$ cat src/rtl/param_sort_engine.sv
// param_sort_engine: odd-even transposition sorter for one NUM-element vector.
// A vector is captured in IDLE, sorted in place one phase per clock in SORT,
// and presented in DONE until the consumer takes it.
// Optional build macro SORT_EARLY_EXIT_EN: leaves SORT as soon as one even and
// one odd phase in a row made no swaps (never later than NUM phases).
module param_sort_engine #(
  parameter int DATA_W = 8,
  parameter int NUM    = 6
) (
  input  logic                  clk,
  input  logic                  reset,
  input  logic                  in_valid,
  output logic                  in_ready,
  input  logic [NUM*DATA_W-1:0] in_data,
  input  logic                  descend,
  output logic                  out_valid,
  input  logic                  out_ready,
  output logic [NUM*DATA_W-1:0] out_data,
  output logic                  busy
);

  localparam int CNT_W = $clog2(NUM + 1);

  typedef enum logic [1:0] {
    IDLE = 2'd0,
    SORT = 2'd1,
    DONE = 2'd2
  } state_t;

  state_t            state;
  state_t            state_nxt;
  logic [CNT_W-1:0]  phase;
  logic              desc_q;
  logic [DATA_W-1:0] elem     [NUM];
  logic [DATA_W-1:0] elem_nxt [NUM];
  logic              accept;
  logic              last_phase;
  logic              sort_step;

`ifdef SORT_EARLY_EXIT_EN
  logic              any_swap;
  logic              prev_quiet;
  logic              settled;
`endif

  // Unsigned order test for one adjacent pair; equal values never swap.
  function automatic logic need_swap(input logic [DATA_W-1:0] a,
                                     input logic [DATA_W-1:0] b,
                                     input logic              desc);
    return desc ? (a < b) : (a > b);
  endfunction

  assign accept = (state == IDLE) && in_valid;

`ifdef SORT_EARLY_EXIT_EN
  assign last_phase = (phase == CNT_W'(NUM)) || settled;
`else
  assign last_phase = (phase == CNT_W'(NUM));
`endif

  // A phase is applied only while SORT still has work; the exit cycle is idle.
  assign sort_step = (state == SORT) && !last_phase;

  // State register.
  always_ff @(posedge clk) begin
    if (!reset) begin
      state <= IDLE;
    end else begin
      state <= state_nxt;
    end
  end

  // Next-state decode.
  always_comb begin
    state_nxt = state;
    case (state)
      IDLE:    if (in_valid)   state_nxt = SORT;
      SORT:    if (last_phase) state_nxt = DONE;
      DONE:    if (out_ready)  state_nxt = IDLE;
      default: state_nxt = IDLE;
    endcase
  end

  // Handshake and status outputs decoded from the state.
  always_comb begin
    in_ready  = (state == IDLE);
    busy      = (state == SORT);
    out_valid = (state == DONE);
  end

  // One compare-exchange phase: pairs start at index 0 on even phases, 1 on odd.
  always_comb begin
`ifdef SORT_EARLY_EXIT_EN
    any_swap = 1'b0;
`endif
    for (int i = 0; i < NUM; i++) begin
      elem_nxt[i] = elem[i];
    end
    for (int i = 0; i < NUM - 1; i++) begin
      if ((i % 2) == int'(phase[0])) begin
        if (need_swap(elem[i], elem[i+1], desc_q)) begin
          elem_nxt[i]   = elem[i+1];
          elem_nxt[i+1] = elem[i];
`ifdef SORT_EARLY_EXIT_EN
          any_swap      = 1'b1;
`endif
        end
      end
    end
  end

  // Element array: load on accept, update once per sorting phase, hold otherwise.
  always_ff @(posedge clk) begin
    if (!reset) begin
      for (int i = 0; i < NUM; i++) begin
        elem[i] <= '0;
      end
    end else if (accept) begin
      for (int i = 0; i < NUM; i++) begin
        elem[i] <= in_data[i*DATA_W +: DATA_W];
      end
    end else if (sort_step) begin
      for (int i = 0; i < NUM; i++) begin
        elem[i] <= elem_nxt[i];
      end
    end
  end

  // Phase counter and the sort order latched for the vector in flight.
  always_ff @(posedge clk) begin
    if (!reset) begin
      phase  <= '0;
      desc_q <= 1'b0;
    end else if (accept) begin
      phase  <= '0;
      desc_q <= descend;
    end else if (sort_step) begin
      phase  <= phase + CNT_W'(1);
    end
  end

`ifdef SORT_EARLY_EXIT_EN
  // Swap detection: settled after two consecutive swap-free phases.
  always_ff @(posedge clk) begin
    if (!reset) begin
      prev_quiet <= 1'b0;
      settled    <= 1'b0;
    end else if (accept) begin
      prev_quiet <= 1'b0;
      settled    <= 1'b0;
    end else if (sort_step) begin
      prev_quiet <= !any_swap;
      settled    <= !any_swap && prev_quiet;
    end
  end
`endif

  // Output vector always mirrors the element array.
  always_comb begin
    out_data = '0;
    for (int i = 0; i < NUM; i++) begin
      out_data[i*DATA_W +: DATA_W] = elem[i];
    end
  end

endmodule

$ cat config.mk
export PLATFORM = asap7
export DESIGN_NAME = param_sort_engine
export DESIGN_NICKNAME = d
export VERILOG_FILES = /design/src/rtl/param_sort_engine.sv
export SDC_FILE = /design/constraint.sdc
export NUM_CORES = 1
export LEC_CHECK = 0
export BUFFER_PORTS_ARGS = -buffer_cell BUFx4_ASAP7_75t_R
export CORE_MARGIN = 1.2
export CORE_UTILIZATION = 48
export CORNER = BC
export CTS_CLUSTER_DIAMETER = 8
export DETAILED_ROUTE_END_ITERATION = 10
export GPL_TIMING_DRIVEN = 0
export PLACE_DENSITY = 0.8
export SYNTH_ARGS = -nofsm -noshare
export SYNTH_HDL_FRONTEND = slang
export SYNTH_SLANG_ARGS = --single-unit
export TNS_END_PERCENT = 5
$ cat constraint.sdc
# times in ps, capacitances in fF
create_clock -name clk -period 748 [get_ports clk]
set_clock_uncertainty 10 [all_clocks]
set_input_delay 149.6 -clock clk [delete_from_list [all_inputs] [get_ports clk]]
set_output_delay 149.6 -clock clk [all_outputs]
set_load 2 [all_outputs]
Word level (Yosys, flattened, before mapping)
Memories as Yosys holds them, arrays and structs flattened.
Index checks and enable logic that the tools add are counted.
- bits in writable memories: 48
- input bits: 53
- memories kept: 1
- logic and storage cells: 79
- register bits after elaboration: 6
- memory list (name ; depth ; bits a word ; rd ports ; clocked after Yosys merged registers in ; wr ports ; RTL line ; text):
    elem ; 6 ; 8 ; 6 ; 0 ; 6 ; 34 ; logic [DATA_W-1:0] elem [NUM];
- multiplexer cells: 39
- reductions and logical operators: 6
- $add $sub $neg: 1
- eq/ne operators: 6
- magnitude comparators: 10
- bitwise operators: 13
- operators by type and width (kind ; count):
    $mux W16 ; 10
    $mux W8 ; 12
    $gt A8 B8 Y1 ; 5
    $lt A8 B8 Y1 ; 5
    $mux W1 ; 13
    $or A1 B1 Y1 ; 12
    $mux W2 ; 3
    $pmux W2 S3 ; 1
    $ne A2 B1 Y1 const B ; 2
    $add A3 B1 Y3 const B ; 1
    $eq A3 B3 Y1 const B ; 1
    $reduce_and A3 Y1 ; 1
    $eq A2 B1 Y1 const B ; 1
    $eq A2 B2 Y1 const B ; 1
    $logic_and A1 B1 Y1 ; 2
    $logic_not A2 Y1 ; 1
    $ne A2 B2 Y1 const B ; 1
    $reduce_or A2 Y1 ; 1
    $logic_not A1 Y1 ; 1
    $not A1 Y1 ; 1

Depth between registers and ports, before layout
Gate-level depths: netlist (run 1).
- depth in word-level cells: 13
- depth in mapped cells: 11

Least setup slack after synthesis (run 1)
Ideal clock, no wire load.
- path kind: input to register
- start: in in_valid
- end: mem elem[2][3]
- cell stages on the path: 8
- arrival time: 288.4 ps
- setup slack: 434.6 ps
- buffers on the path: 1
- cell sequence: NAND2x1 > NAND2x1 > NOR2x1 > BUFx2 > AND2x2 > AO21x1 > OA33x2 > OA21x2
- RTL lines (what ; RTL line ; text):
    start: declaration ; 12 ; input logic in_valid,
    end: declaration ; 34 ;

==> flow_summary.toml, run 1 <==
[global_routing]
grt_pass1_wl_mm = 3.40
grt_max_degree = 17
grt_pass1_vias = 6526
gr-usage-all-layers = 0.113
gr-total-overflow = 0

[pwr]
power_mw = 0.633
powerDensity_nw_per_um2 = 6700
ir_drop_mv = 1.71
power.leakage_nw = 59.8

[setup_path]
critPathCaptureType = "primary output"
crit_slowest_cell = "DFFHQNx1"
r2r-end = "elem[2][6]"
required_ps = 588
path_max_fanout = 7
cp_top_family = "buffers and inverters"
cp_cell_sequence = "INVx1 > BUFx4"
crit_path_start = "elem[1][2]"
critPathLaunchType = "register"
r2r_slack_ps = 446
path_class = "register to primary output"
r2r_cells = 10
critPathArrivalTime_ps = 170
path_buf_inv = 2
slowest_delay_ps = 60
worstReg2RegStart = "elem[2][1]"

[sta]
min_period_over_period = 0.441
grt_setup_unrepaired = "false"
final_max_slew_viol_count = 0
hold_viol = 0
max_freq_ghz = 3.03
layout_min_cycle_time_ps = 330
fin_tns_setup_ps = 0
worst_pin_slew_ps = 71.1
hold-worst-slack_ps = 40.3
slew_headroom = 0.778
setup_viol = 0

[status]
status = "complete, no violations"

[yosys]
synth_area_leader_cell = "DFFHQNx1"
synthCells = 634
synthTopCellsByArea = "DFFHQNx1 20%, OA211x2 9.0%, AOI211x1 5.2%"
avgSynthCellArea_um2 = 0.127
syn_nets = 687
postSynth.asyncResetShare = 0
ys.flop_type = "DFFHQNx1"
synth_top_cell_area_share = 0.195
yosysSeqAreaShare = 0.195
yosysWarnings = 1
synth_area_um2 = 80.7
synth_cell_types = 41
synth-seq-cells = 54

[routing]
dr_total_vias = 7071
drt_iter0_drc = 204
ant_nets = 0
wirelength_mm = 2.21
routed_via_density = 8.45
wirelength_m2_um = 788
dr_wl_m3_mm = 1.10
post-route-drc-count = 0
drtPass1Iterations = 4
drt-wirelength-per-cell_um = 2.64
routed-wl-m4_um = 252

[clocking]
clkLatencyLatePin_ps = 48
clk_pin_slew_worst_paths_ps = 24
cts-resized-gates = 0
htree_levels = 2
cts_root_buffer = "BUFx4"
cts_hold_buf = 0
cts_tree = "built"
cts_max_path_buffers = 2
clock-sinks = 54
cts_buffers = 5
post-cts-setup-buffers = 0

[layout]
syn_to_final_growth_pct = 17.1
nets = 796
antenna_cells = 0
final_core_util = 0.577
final_area_um2 = 94.6
layout-drive-gt1-share = 0.498

[floorplanning]
core_area_um2 = 164
die_h_um = 15.4
initial_core_util = 0.493
die_area_um2 = 236
rows = 47
io_pins = 104
chipWidth_um = 15.4

[placed_design]
io_buffer_count = 102
place_area_um2 = 93.9
place_hpwl_mm = 1.74
gp_congestion = 0.559

[hold_path]
worstHoldPathType = "register to register"
min_from = "phase[1]"
whs_endpoint = "phase[1]"
min_path_cells = 2

[job]
cap_violations = 0
[cell usage in the layout (no fill, tap or decap), drive strengths merged, types with 21 or more instances in the layout]
cell    count
AND3       24
AO21       40
AO22       30
AOI211     24
BUF       182
DFFHQN     54
INV        56
OA211      62
OAI21      29
OR3        21
OR4        30
[layout make-up]
type,count,area (um2)
inverter,54,2.60
fill,843,69.2
buffer,75,6.84
multi-input combinational,451,55.5
clock inverter,2,0.175
clock buffer,5,0.510
sequential,54,15.7
tap,94,2.74
timing repair buffer,102,10.4
[kinds of logic after synthesis]
| kind of cell | synth area share |
|---|---|
| compound gates | 0.462 |
| xor+xnor | 0.0484 |
| fa+ha+maj | 0.00813 |
| buf+inv | 0.117 |
| flops | 0.195 |
| simple gates | 0.170 |
[sequential cells by signal, summed over array words and instances, names as in the netlist]
signal,count
state,2
phase,3
elem,48
desc_q,1
[power by group]
| part | switching [mW] | internal [mW] |
|---|---|---|
| Combinational | 0.226 | 0.210 |
| Sequential | 0.0105 | 0.128 |
| Clock | 0.0404 | 0.0182 |
[cell usage after synthesis (10+ instances only)]
library cell  number
BUFx6f            10
AOI21x1           12
OA211x2           62
OA21x2            16
AND2x2            20
AOI221x1          12
NOR2x1            12
AO21x1            40
AO211x2           16
NAND2x1           18
AOI211x1          24
OR3x1             21
INVx2             12
AO221x1           14
XOR2x2            16
OAI21x1           29
INVx1             40
AND3x1            23
OR4x1             29
BUFx3             16
DFFHQNx1          54
AO22x1            28
OR2x2             10
BUFx2             43
[worst min-delay path, stage by stage (launching register included)]
cell	delay [ps]
DFFHQNx1	44
NAND2x1	8
AND3x1	12
[per-layer routing]
metal | global-route usage | share of wire
M4 | 0.0341 | 0.11
M3 | 0.240 | 0.50
M7 | 0 | 0
M2 | 0.250 | 0.36
M5 | 0.0226 | 0.028
M6 | 0 | 0
[through the flow]
stage,setup slack [ps],cells
after detailed placement,394,830
after global routing,413,837
after floorplan,435,634
after global placement,396,830
after CTS,420,837
final,418,837
[worst max-delay path by stage]
stage | slack [ps] | end | cells past startpoint
after detailed placement | 394 | elem[1][3] | 8
after global placement | 396 | elem[1][4] | 8
after floorplan | 435 | elem[2][3] | 8
after global routing | 413 | out_data[10] | 2
after CTS | 420 | out_data[10] | 2
final | 418 | out_data[10] | 2
(Power assumes the default switching activity.)
==> run 2: changes to the inputs <==
--- a/config.mk
+++ b/config.mk
@@ -12,7 +12,7 @@
 export CTS_CLUSTER_DIAMETER = 8
 export DETAILED_ROUTE_END_ITERATION = 10
 export GPL_TIMING_DRIVEN = 0
-export PLACE_DENSITY = 0.8
+export PLACE_DENSITY = 0.83
 export SYNTH_ARGS = -nofsm -noshare
 export SYNTH_HDL_FRONTEND = slang
 export SYNTH_SLANG_ARGS = --single-unit
==> constraint.sdc (replaced) <==
# times in ps, capacitances in fF
create_clock -name clk -period 300 [get_ports clk]
set_clock_uncertainty 10 [all_clocks]
set_input_delay 60 -clock clk [delete_from_list [all_inputs] [get_ports clk]]
set_output_delay 60 -clock clk [all_outputs]
set_load 2 [all_outputs]
==> flow_summary.toml, run 2 (synthesis results as in run 1) <==
[routing]
post-route-drc-count = 0
routed-wl-m4_um = 283
drtPass1Iterations = 4
wirelength_mm = 2.24
routed_via_density = 8.74
dr.max_layer_used = "M6"
dr_wl_m3_mm = 1.13
dr_total_vias = 7331
drt-wirelength-per-cell_um = 2.67
ant_nets = 0
drt_iter0_drc = 275
wirelength_m2_um = 761

[layout]
syn_to_final_growth_pct = 17.4
final_common_cell = "BUFx4"
final_area_um2 = 94.8
layout-drive-gt1-share = 0.501
layout_common_cells = "107 x BUFx4, 62 x OA211x2, 53 x DFFHQNx1"
antenna_cells = 0
regMostFlops = "elem"
final_core_util = 0.579
layout_top_registers = "elem (48), phase (3), state (2)"
largest_register_ffs = 48
nets = 797

[sta]
slew_headroom = 0.776
final_max_slew_viol_count = 0
hold_viol = 0
worst_pin_slew_ps = 71.6
grt_setup_unrepaired = "true"
setup_viol = 0
fin_tns_setup_ps = 0
min_period_over_period = 0.998
layout_min_cycle_time_ps = 299
max_freq_ghz = 3.34

[floorplanning]
initial_core_util = 0.493
core_area_um2 = 164
rows = 47
die_area_um2 = 236
chipWidth_um = 15.4
die_h_um = 15.4
io_pins = 104

[clocking]
cts_root_buffer = "BUFx4"
cts_max_path_buffers = 2
clkLatencyLatePin_ps = 47
clock-sinks = 54
clk_pin_slew_worst_paths_ps = 24
cts_tree = "built"
cts_buffers = 5
htree_levels = 2

[global_routing]
grt_pass1_vias = 6602
grt_max_degree = 17
gr-usage-all-layers = 0.115
gr-total-overflow = 0
grt_pass1_wl_mm = 3.45

[setup_path]
critPathCaptureType = "register"
required_ps = 332
critPathLaunchType = "register"
critPathArrivalTime_ps = 331
path_max_fanout = 10
path_class = "register to register"

[status]
status = "complete, no violations"

[pwr]
power_mw = 1.59
power.leakage_nw = 60.0
ir_drop_mv = 4.57
powerDensity_nw_per_um2 = 16800

[job]
cap_violations = 0

[placed_design]
gp_congestion = 0.565
place_hpwl_mm = 1.75
place_area_um2 = 93.9
io_buffer_count = 102

[hold_path]
worstHoldPathType = "primary input to register"
## run 2: cell count changes in the layout (fill, tap and decap cells not counted), sizes merged
cell  delta
INV      -1
BUF      +3
## run 2: through the flow
step / setup WS [ps] / std cells / hold WS, ps
5_1_grt: -1.75 / 839 / 18.2
2_1_floorplan: 20.5 / 634 / 36.2
3_5_place_dp: 3.80 / 830 / 39.1
6_report: 0.568 / 839 / 19.3
3_3_place_gp: 4.43 / 830 / 37.1
4_1_cts: 7.21 / 838 / 18.8
## run 2: power by group
group,switching (mW),internal [mW]
Combinational,0.565,0.526
Sequential,0.0266,0.320
Clock,0.100,0.0561
Total,0.692,0.902
## run 2: cell type report
| class | count | area, um2 |
|---|---|---|
| Tap cell | 94 | 2.74 |
| Clock inverter | 1 | 0.117 |
| Buffer | 75 | 6.84 |
| Inverter | 54 | 2.60 |
| Multi-Input combinational cell | 451 | 55.5 |
| Timing Repair Buffer | 103 | 10.5 |
| Fill cell | 839 | 69.0 |
| Sequential cell | 54 | 15.8 |
| Clock buffer | 7 | 0.700 |
## run 2: metal layers
layer	up-vias	track usage
M7	-	0
M6	0	0
M5	2	0.0241
M4	62	0.0282
M3	671	0.247
M2	3971	0.252
M1	2625	-
## run 2: final timing paths
| kind | end | startpoint | slack [ps] | cells past startpoint |
|---|---|---|---|---|
| max | elem[2][6] | elem[2][1] | 0.6 | 10 |
| min | desc_q | descend | 19 | 2 |
| max reg2reg | elem[2][6] | elem[2][1] | 0.6 | 10 |
| min reg2reg | phase[1] | phase[1] | 40 | 2 |
## run 2: timing repair
item / in CTS / in global routing
resized for setup: 0 / 1
setup buffers: 0 / 1
hold buffers: 0 / 0
setup endpoints to repair: 0 / 5
## run 2: worst max-delay path, cell delays in order (launching register included)
cell and delay [ps]:
DFFHQNx1 61, INVx2 20, OA211x2 27, AO221x1 25
AOI221x1 33, OA211x2 32, BUFx6f 15, BUFx12f 14
OA211x2 20, OA33x2 19, OA21x2 15
==> run 3: changes to the inputs <==
--- a/config.mk
+++ b/config.mk
@@ -6,13 +6,15 @@
 export NUM_CORES = 1
 export LEC_CHECK = 0
 export BUFFER_PORTS_ARGS = -buffer_cell BUFx4_ASAP7_75t_R
+export CELL_PAD_IN_SITES_DETAIL_PLACEMENT = 0
+export CELL_PAD_IN_SITES_GLOBAL_PLACEMENT = 1
 export CORE_MARGIN = 1.2
-export CORE_UTILIZATION = 48
+export CORE_UTILIZATION = 41
 export CORNER = BC
-export CTS_CLUSTER_DIAMETER = 8
 export DETAILED_ROUTE_END_ITERATION = 10
 export GPL_TIMING_DRIVEN = 0
-export PLACE_DENSITY = 0.83
+export PLACE_DENSITY = 0.88
+export SKIP_CTS_REPAIR_TIMING = 1
 export SYNTH_ARGS = -nofsm -noshare
 export SYNTH_HDL_FRONTEND = slang
 export SYNTH_SLANG_ARGS = --single-unit
==> flow_summary.toml, run 3 (synthesis results as in run 1) <==
[setup_path]
cp.depth = 10
path_class = "register to register"
critPathCaptureType = "register"
r2r-end = "elem[3][5]"
path_buf_inv = 2
slowest_delay_ps = 41
critPathArrivalTime_ps = 325
crit_slowest_cell = "DFFHQNx1"
path_max_fanout = 10
critPathLaunchType = "register"
crit_path_start = "elem[2][6]"
crit_end = "elem[3][5]"
cp_top_family = "compound AO/OA/AOI/OAI gates"
required_ps = 330
cp_cell_sequence = "BUFx4f > XNOR2x2 > OA211x2 > NAND2x1 > AO21x1 > AND3x2 > NOR3x2 > BUFx4f > AOI211x1 > OA211x2"
worstReg2RegStart = "elem[2][6]"
r2r_slack_ps = 5
r2r_cells = 10

[global_routing]
grt_pass1_wl_mm = 3.50
grt_max_degree = 19
gr-total-overflow = 0
grt_pass1_vias = 6460
gr-usage-all-layers = 0.102

[clocking]
htree_levels = 2
clk_pin_slew_worst_paths_ps = 25
clkLatencyLatePin_ps = 47
cts_root_buffer = "BUFx4"
cts_tree = "built"
cts_max_path_buffers = 2
cts_buffers = 5
clock-sinks = 54

[sta]
grt_setup_unrepaired = "false"
final_max_slew_viol_count = 0
layout_min_cycle_time_ps = 295
max_freq_ghz = 3.39
hold_viol = 0
min_period_over_period = 0.982
fin_tns_setup_ps = 0
setup_viol = 0
worst_pin_slew_ps = 68.2
slew_headroom = 0.787

[routing]
routed_via_density = 8.45
wirelength_mm = 2.31
drt_iter0_drc = 208
dr_total_vias = 7165
drtPass1Iterations = 4
drt-wirelength-per-cell_um = 2.73
ant_nets = 0
post-route-drc-count = 0

[hold_path]
worstHoldPathType = "primary input to register"
min_path_cells = 2

[pwr]
powerDensity_nw_per_um2 = 16800
power.leakage_nw = 60.4
ir_drop_mv = 4.92

[placed_design]
io_buffer_count = 102
place_inst = 838
place_area_um2 = 94.1
gp_congestion = 0.565
place_hpwl_mm = 1.83

[layout]
largest_register_ffs = 48
layout-drive-gt1-share = 0.505
layout_common_cells = "107 x BUFx4, 62 x OA211x2, 51 x DFFHQNx1"
fillers = 1010
syn_to_final_growth_pct = 18.3
final_common_cell = "BUFx4"
regMostFlops = "elem"
instances_no_fill = 848
final_area_um2 = 95.5
nets = 798
antenna_cells = 0
layout_top_registers = "elem (48), phase (3), state (2)"

[status]
status = "complete, no violations"

[floorplanning]
initial_core_util = 0.419
die_area_um2 = 270
rows = 51
chipWidth_um = 16.4
die_h_um = 16.4
core_area_um2 = 193
io_pins = 104

[job]
cap_violations = 0
## run 3: cell types whose count changed in the layout (fill, tap and decap cells not counted), sizes merged
cell,delta
CKINVDC,+1
## run 3: per-stage QoR
step,setup slack [ps],power [mW],hold slack (ps),util
2_1_floorplan,20.5,1.26,36.2,-
3_3_place_gp,0.306,1.42,37.1,0.489
3_5_place_dp,0.883,1.43,38.5,0.489
4_1_cts,4.89,1.59,18.6,0.494
5_1_grt,0.624,1.65,17.4,0.496
6_report,5.28,1.61,19.4,0.496
## run 3: final cells by class
cell class / instances / area, um2 / area share
multi-input cells: 451 / 55.6 / 0.582
repair buffers: 104 / 10.6 / 0.111
plain buffers: 75 / 6.87 / 0.0719
clock buffers: 6 / 0.627 / 0.00656
clock inverters: 2 / 0.467 / 0.00488
inverters: 54 / 2.60 / 0.0272
flip-flops and latches: 54 / 15.8 / 0.165
well taps: 102 / 2.97 / 0.0311
## run 3: worst register-to-register path, stage by stage (launching register included)
cell and delay, ps:
DFFHQNx1 41, BUFx4f 19, XNOR2x2 28, OA211x2 30, NAND2x1 15, AO21x1 18
AND3x2 33, NOR3x2 27, BUFx4f 28, AOI211x1 16, OA211x2 23
## run 3: power breakdown
part | switching (mW) | internal (mW) | leakage (nW)
Combinational | 0.565 | 0.529 | 50.8
Clock | 0.109 | 0.0563 | 0.681
Sequential | 0.0266 | 0.321 | 8.87
## run 3: worst min path at each step
stage | start | end | slack, ps
final | descend | desc_q | 19
after global routing | descend | desc_q | 17
after CTS | descend | desc_q | 19
after detailed placement | phase[1] | phase[1] | 38
after global placement | phase[1] | phase[1] | 37
after floorplan | phase[1] | phase[1] | 36
## run 3: per-layer routing
layer | wire length [um] | global-route usage | vias to the layer above | part of all wire
M7 | 0 | 0 | - | 0
M6 | 0 | 0 | 0 | 0
M5 | 59 | 0.0185 | 0 | 0.026
M4 | 239 | 0.0234 | 68 | 0.10
M3 | 1170 | 0.218 | 546 | 0.51
M2 | 842 | 0.229 | 3924 | 0.36
M1 | - | - | 2627 | -
